**config.mk**
```make
export PLATFORM = asap7
export DESIGN_NAME = muldiv_sequencer
export DESIGN_NICKNAME = d
export VERILOG_FILES = /design/src/rtl/m_ext_pkg.sv /design/src/rtl/div_step.sv /design/src/rtl/muldiv_sequencer.sv
export SDC_FILE = /design/constraint.sdc
export NUM_CORES = 2
export LEC_CHECK = 0
export BUFFER_PORTS_ARGS = -buffer_cell BUFx4_ASAP7_75t_R
export CORE_MARGIN = 2
export CORE_UTILIZATION = 62
export CORNER = TC
export DETAILED_ROUTE_END_ITERATION = 6
export GPL_TIMING_DRIVEN = 0
export HOLD_SLACK_MARGIN = 15.0
export PLACE_DENSITY = 0.88
export REMOVE_ABC_BUFFERS = 1
export SYNTH_ARGS = -nofsm -noshare
export SYNTH_HDL_FRONTEND = slang
export SYNTH_SLANG_ARGS = --single-unit
```
**constraint.sdc**
```tcl
# times in ps, capacitances in fF
create_clock -name clk_i -period 2360 [get_ports clk_i]
set_clock_uncertainty 10 [all_clocks]
set_input_delay 472 -clock clk_i [delete_from_list [all_inputs] [get_ports clk_i]]
set_output_delay 472 -clock clk_i [all_outputs]
set_load 1 [all_outputs]
```
**src/rtl/m_ext_pkg.sv**
```systemverilog
// Shared constants and types for the RV32M multiply/divide sequencer.
package m_ext_pkg;

  localparam logic [6:0] OPCODE_OP  = 7'b0110011;
  localparam logic [6:0] FUNC7_MEXT = 7'b0000001;

  localparam logic [2:0] F3_MUL    = 3'b000;
  localparam logic [2:0] F3_MULH   = 3'b001;
  localparam logic [2:0] F3_MULHSU = 3'b010;
  localparam logic [2:0] F3_MULHU  = 3'b011;
  localparam logic [2:0] F3_DIV    = 3'b100;
  localparam logic [2:0] F3_DIVU   = 3'b101;
  localparam logic [2:0] F3_REM    = 3'b110;
  localparam logic [2:0] F3_REMU   = 3'b111;

  localparam int unsigned DIV_ITERS = 32;

  typedef enum logic [1:0] {
    StIdle = 2'b00,
    StMul  = 2'b01,
    StDiv  = 2'b10,
    StDone = 2'b11
  } state_e;

endpackage

```
**src/rtl/div_step.sv**
```systemverilog
// One combinational restoring-divide iteration.
module div_step #(
  parameter int unsigned Width = 32
) (
  input  logic [Width-1:0] rem_i,
  input  logic [Width-1:0] divisor_i,
  input  logic             bit_i,
  output logic [Width-1:0] rem_o,
  output logic             q_o
);

  logic [Width:0] trial;
  logic [Width:0] diff;

  // Shift in the next dividend bit, subtract if it fits; borrow in the MSB means it did not.
  always_comb begin
    trial = {rem_i, bit_i};
    diff  = trial - {1'b0, divisor_i};
    q_o   = ~diff[Width];
    rem_o = q_o ? diff[Width-1:0] : trial[Width-1:0];
  end

endmodule

```
**src/rtl/muldiv_sequencer.sv**
```systemverilog
// Multi-cycle RV32M multiply/divide sequencer for the EX stage.
module muldiv_sequencer
  import m_ext_pkg::*;
#(
  parameter int unsigned XLEN = 32
) (
  input  logic            clk_i,
  input  logic            reset_ni,
  input  logic            start_i,
  input  logic [2:0]      func3_i,
  input  logic [XLEN-1:0] operand_a_i,
  input  logic [XLEN-1:0] operand_b_i,
  input  logic            flush_i,
  output logic            stall_o,
  output logic            busy_o,
  output logic            done_o,
  output logic [XLEN-1:0] result_o
);

  localparam logic [XLEN-1:0] IntMin = {1'b1, {(XLEN-1){1'b0}}};

  state_e          state_q;
  logic [1:0]      op_q;      // func3[2] is implied by which state we are in
  logic [XLEN-1:0] a_q, b_q;
  logic [XLEN-1:0] dvsr_q, rem_q, quo_q;
  logic [5:0]      cnt_q;
  logic [XLEN-1:0] result_q;
  logic            done_q, busy_q;

  // Capture-cycle decode
  logic            cap_signed, b_zero, ovf, special;
  logic [XLEN-1:0] a_mag, b_mag, special_res;

  assign cap_signed  = ~func3_i[0];
  assign a_mag       = (cap_signed & operand_a_i[XLEN-1]) ? (~operand_a_i + XLEN'(1)) : operand_a_i;
  assign b_mag       = (cap_signed & operand_b_i[XLEN-1]) ? (~operand_b_i + XLEN'(1)) : operand_b_i;
  assign b_zero      = (operand_b_i == '0);
  assign ovf         = cap_signed & (operand_a_i == IntMin) & (operand_b_i == '1);
  assign special     = b_zero | ovf;
  assign special_res = b_zero ? (func3_i[1] ? operand_a_i : '1)
                              : (func3_i[1] ? '0 : IntMin);

  // Multiply: 33-bit extended operands, product taken modulo 2^64
  logic            mul_sa, mul_sb;
  logic [XLEN:0]   a_ext, b_ext;
  logic [2*XLEN-1:0] prod, mul_res_full;
  logic [XLEN-1:0] mul_res;

  assign mul_sa       = (op_q == F3_MULH[1:0]) | (op_q == F3_MULHSU[1:0]);
  assign mul_sb       = (op_q == F3_MULH[1:0]);
  assign a_ext        = {mul_sa & a_q[XLEN-1], a_q};
  assign b_ext        = {mul_sb & b_q[XLEN-1], b_q};
  assign prod         = {{(XLEN-1){a_ext[XLEN]}}, a_ext} * {{(XLEN-1){b_ext[XLEN]}}, b_ext};
  assign mul_res_full = prod;
  assign mul_res      = (op_q == F3_MUL[1:0]) ? mul_res_full[XLEN-1:0]
                                              : mul_res_full[2*XLEN-1:XLEN];

  // Divide datapath
  logic [XLEN-1:0] step_rem, quo_fin, div_res;
  logic            step_q, q_neg, r_neg;

  div_step #(
    .Width (XLEN)
  ) u_div_step (
    .rem_i     (rem_q),
    .divisor_i (dvsr_q),
    .bit_i     (quo_q[XLEN-1]),
    .rem_o     (step_rem),
    .q_o       (step_q)
  );

  assign quo_fin = {quo_q[XLEN-2:0], step_q};

  // Sign fix-up: quotient negative on sign mismatch, remainder follows the dividend
  always_comb begin
    q_neg   = ~op_q[0] & (a_q[XLEN-1] ^ b_q[XLEN-1]);
    r_neg   = ~op_q[0] & a_q[XLEN-1];
    div_res = quo_fin;
    if (op_q[1]) begin
      div_res = r_neg ? (~step_rem + XLEN'(1)) : step_rem;
    end else if (q_neg) begin
      div_res = ~quo_fin + XLEN'(1);
    end
  end

  // Sequencer FSM with registered DONE/BUSY/RESULT
  always_ff @(posedge clk_i) begin
    if (!reset_ni) begin
      state_q  <= StIdle;
      op_q     <= '0;
      a_q      <= '0;
      b_q      <= '0;
      dvsr_q   <= '0;
      rem_q    <= '0;
      quo_q    <= '0;
      cnt_q    <= '0;
      result_q <= '0;
      done_q   <= 1'b0;
      busy_q   <= 1'b0;
    end else if (flush_i) begin
      state_q <= StIdle;
      done_q  <= 1'b0;
      busy_q  <= 1'b0;
    end else begin
      unique case (state_q)
        StIdle: begin
          if (start_i) begin
            op_q   <= func3_i[1:0];
            a_q    <= operand_a_i;
            b_q    <= operand_b_i;
            busy_q <= 1'b1;
            if (!func3_i[2]) begin
              state_q <= StMul;
            end else if (special) begin
              result_q <= special_res;
              done_q   <= 1'b1;
              state_q  <= StDone;
            end else begin
              dvsr_q  <= b_mag;
              quo_q   <= a_mag;
              rem_q   <= '0;
              cnt_q   <= 6'(DIV_ITERS - 1);
              state_q <= StDiv;
            end
          end
        end
        StMul: begin
          result_q <= mul_res;
          done_q   <= 1'b1;
          state_q  <= StDone;
        end
        StDiv: begin
          rem_q <= step_rem;
          quo_q <= quo_fin;
          cnt_q <= cnt_q - 6'd1;
          if (cnt_q == 6'd0) begin
            result_q <= div_res;
            done_q   <= 1'b1;
            state_q  <= StDone;
          end
        end
        StDone: begin
          // START still belongs to the completing instruction here
          done_q  <= 1'b0;
          busy_q  <= 1'b0;
          state_q <= StIdle;
        end
      endcase
    end
  end

  assign stall_o  = ((state_q == StIdle) & start_i & ~flush_i) |
                    (state_q == StMul) | (state_q == StDiv);
  assign busy_o   = busy_q;
  assign done_o   = done_q;
  assign result_o = result_q;

endmodule

```
==> reports/metrics.sh <==
DETAILEDPLACE.WORSTSLACK_PS=862
DETAIL_ROUTE.DRC_VIOLATIONS=0
BUFFER_PORTS.INSERTED=105
DIEHEIGHT_UM=39.3
HTREE_LEVELS=1
GRT_PASS1_WL_UM=29200
TIMING_WORST_SLEW_PIN_VALUE_PS=291
POSTSYNTHCELLCOUNT=7230
R2R_CELLS=27
SYNTH_AREA_UM2=772
LAYOUT_COMMONEST_CELL='INVx1_ASAP7_75t_R'
DIE_WIDTH_UM=39.3
LAYOUT_COMMON_CELLS='INVx1_ASAP7_75t_R, NOR2x1_ASAP7_75t_R, FAx1_ASAP7_75t_R'
TIMING.FINAL.HOLD_VIOLATIONS=0
DETAIL_ROUTE.WL_PER_CELL_UM=2.57
CPMAXSTAGEDELAYCELL='NAND2x1_ASAP7_75t_R'
INITIAL_UTILIZATION_PCT=62.5
STARTPOINT='a_q[31]$_SDFFE_PN0P_'
SETUP.WORST_PATH.START_CLASS='flip-flop'
FLOORPLAN.IO_PINS=106
VIAS_IN_THE_FIRST_GLOBAL_ROUTE=56100
TIMING.CRITICAL_PATH.MAX_DELAY_FAMILY='simple AND/OR/NAND/NOR gates'
POST_SYNTHESIS_REGISTER_BIT_COUNT=204
POWER.DENSITY_CELL_AREA_nW_PER_UM2=972
WORSTHOLDSTART='done_o$_SDFFE_PP0P_'
R2R-END='result_o[28]$_SDFFE_PN0P_'
POST-CTS-SETUP-BUFFER-COUNT=0
MAXCLOCKFREQUENCY_GHz=0.659
LAST_WEIGHTED_CONGESTION_VALUE_OF_THE_ROUTABILITY_DRIVEN_PLACER=0.616
CRITICAL_PATH_PEAK_FANOUT=20
DETAIL_ROUTE_ANTENNA_NETS=0
SEQ_CELL_AREA_UM2=60.4
SYN_AVG_CELL_AREA_UM2=0.107
DRT_PASS1_ITERATIONS=7
COREAREA_UM2=1240
SYNTHDOMINANTAREACELLTYPE='FAx1_ASAP7_75t_R'
MIN-DELAY-PATH-CLASS='flip-flop to flip-flop'
CTS_BUFFERS=13
NUMBER_OF_SETUP_VIOLATIONS_IN_THE_FINAL_REPORT=0
SUM_NEG_SETUP_SLACK_PS=0
CLOCK_LATENCY_REPORTED_FOR_THE_LATE_SIDE_OF_THE_WORST_SKEW_PAIR_PS=86
CP_DATA_ARRIVAL_TIME_PS=1582
FINALPOWER_mW=0.774
LAYOUT-DRIVE-GT1-SHARE_PCT=25.7
POWER.STATIC_LEAKAGE_nW=781
POST_CTS_RESIZE_COUNT=0
CP.REQUIRED_PS=2425
GLOBALROUTE.TOTALOVERFLOW=0
NETLIST.AREA_LEADER.SHARE_PCT=27.2
CTS_SINKS=204
RUN_STATUS='complete, no violations'
SYNTH_SEQUENTIAL_AREA_RATIO_PCT=7.71
ROOT_BUFFER_CELL='BUFx8_ASAP7_75t_R'
ROWS=130
LAYOUT_MIN_CYCLE_TIME_PS=1517
SLEW_VIOLATIONS=0
GRT_USAGE_PCT=14.7
CTS_HOLD_BUFFERS=0
SYNTH.LIB_CELLS_USED.DISTINCT=38
SLEW_HEADROOM_PCT=9.00
POST-DP-HPWL_UM=16100
FIN_NETS=8131
R2R_START='a_q[31]$_SDFFE_PN0P_'
TIMING_WORST_SETUP_PATH_TYPE='flip-flop to flip-flop'
NUM_VIAS=56700
PATH_CLK_SLEW_PS=20
REG2REG_SLACK_PS=843
WL_UM=18900
POSTLAYOUTSETUPSLACKWORST_PS=843
LAYOUT-AREA-OVERHEAD-VS-SYNTH_PCT=3.21
GRT_START_MAX_NET_PINS=171
TIMING.CRITICAL_PATH.SLOWEST_CELL_DELAY_PS=171
POST_SYNTH_MAIN_AREA_CONTRIBUTORS='FAx1_ASAP7_75t_R, NOR2x1_ASAP7_75t_R, INVx1_ASAP7_75t_R'
MAX-VDD-IR-DROP_uV=694
N_ANTENNA_CELL=0
CP.DEPTH=27
CRITICAL_PATH_BUF_INV_COUNT=5
NFILLCELLS=5177
YOSYSWARNINGS=1
CP_COMMON_CELL='INVx1_ASAP7_75t_R'
END_KIND='flip-flop'
CLOCK_TREE_FROM_TRITONCTS='done'
MULTI_INPUT_COMB_AREA_UM2=596
VIA_PER_INSTANCE_RATIO=7.69
GRT_SETUP_UNREPAIRED='false'
FIRST_ITER_VIOLATIONS=1685
FINAL_MIN_PERIOD_OVER_CLOCK_PERIOD_PCT=64.3
NUMBER_OF_BUFFERS_ON_THE_LONGEST_CLOCK_PATH=3
CRIT_END='result_o[28]$_SDFFE_PN0P_'
HOLD_WS_PS=42.6
FLOORPLAN.DIE_AREA_UM2=1540
MAX-CAP-VIOLATIONS=0
LAYOUT.CORE_UTILIZATION_PCT=64.5
[cell usage after synthesis (all sizes together)]
master	instances
AO31	7
AO33	22
NAND2	289
OAI21	46
AOI21	33
OAI22	6
OR4	43
BUF	424
AOI211	37
NOR3	3
OA222	3
NOR2	1035
DFFHQN	204
AO22	16
XNOR2	342
AO221	17
AOI22	4
AO32	46
OA22	3
OR2	223
OR5	14
AND4	30
XOR2	198
AND3	133
OA31	14
AOI221	2
AND2	180
OA211	212
MAJ	100
AO211	6
OR3	128
AO21	198
AND5	13
FA	1029
INV	1966
OA21	202
NAND3	2
[kinds of logic after synthesis]
kind of cell / synth area share, %
buffers and inverters: 15.1
AND/OR/NAND/NOR: 24.0
adder cells (fa/ha/maj): 28.9
AO/OA/AOI/OAI: 13.0
XOR/XNOR: 11.2
flip-flops: 7.71
[through the flow]
stage / cell area (um^2) / instances
floorplan: 741 / 6806
global placement: 761 / 7237
detailed placement: 790 / 7338
CTS: 795 / 7360
global route: 797 / 7364
finish: 797 / 7364
[per-layer routing]
| metal | up-vias | wire, um | GRT usage, % |
|---|---|---|---|
| M4 | 511 | 3460 | 5.55 |
| M2 | 31600 | 4740 | 29.6 |
| M5 | 8 | 938 | 4.27 |
| M3 | 5711 | 9740 | 31.9 |
| M1 | 18900 | - | - |
| M6 | 2 | 6 | 0.00398 |
| M7 | - | 17 | 0.112 |
[power by group]
| group | switching, mW | internal, mW | total [mW] |
|---|---|---|---|
| registers | 0.0266 | 0.111 | 0.138 |
| clock network | 0.0401 | 0.0439 | 0.0840 |
| logic | 0.312 | 0.239 | 0.552 |
[flip-flops by register name (all words and copies together), names as in the netlist]
| register | count |
|---|---|
| result_o | 32 |
| quo_q | 32 |
| b_q | 32 |
| cnt_q | 6 |
| op_q | 2 |
| done_o | 1 |
| dvsr_q | 32 |
| busy_o | 1 |
| state_q | 2 |
| a_q | 32 |
| rem_q | 32 |
[worst min-delay path by stage]
stage	cells after the start	slack [ps]	to
3_3_place_gp	1	43	done_o$_SDFFE_PP0P_
6_report	1	43	done_o$_SDFFE_PP0P_
5_1_grt	1	45	done_o$_SDFFE_PP0P_
2_1_floorplan	1	41	done_o$_SDFFE_PP0P_
3_5_place_dp	1	43	done_o$_SDFFE_PP0P_
4_1_cts	1	43	done_o$_SDFFE_PP0P_
[area by class of cell]
| class | instances | area share (%) |
|---|---|---|
| clock buffers | 19 | 0.608 |
| repair buffers | 210 | 5.00 |
| flip-flops and latches | 204 | 7.59 |
| clock inverters | 3 | 0.0732 |
| multi-input cells | 4636 | 74.7 |
| inverters | 1966 | 10.8 |
| well taps | 326 | 1.19 |
Note: power is estimated with default switching activity, not from simulation.
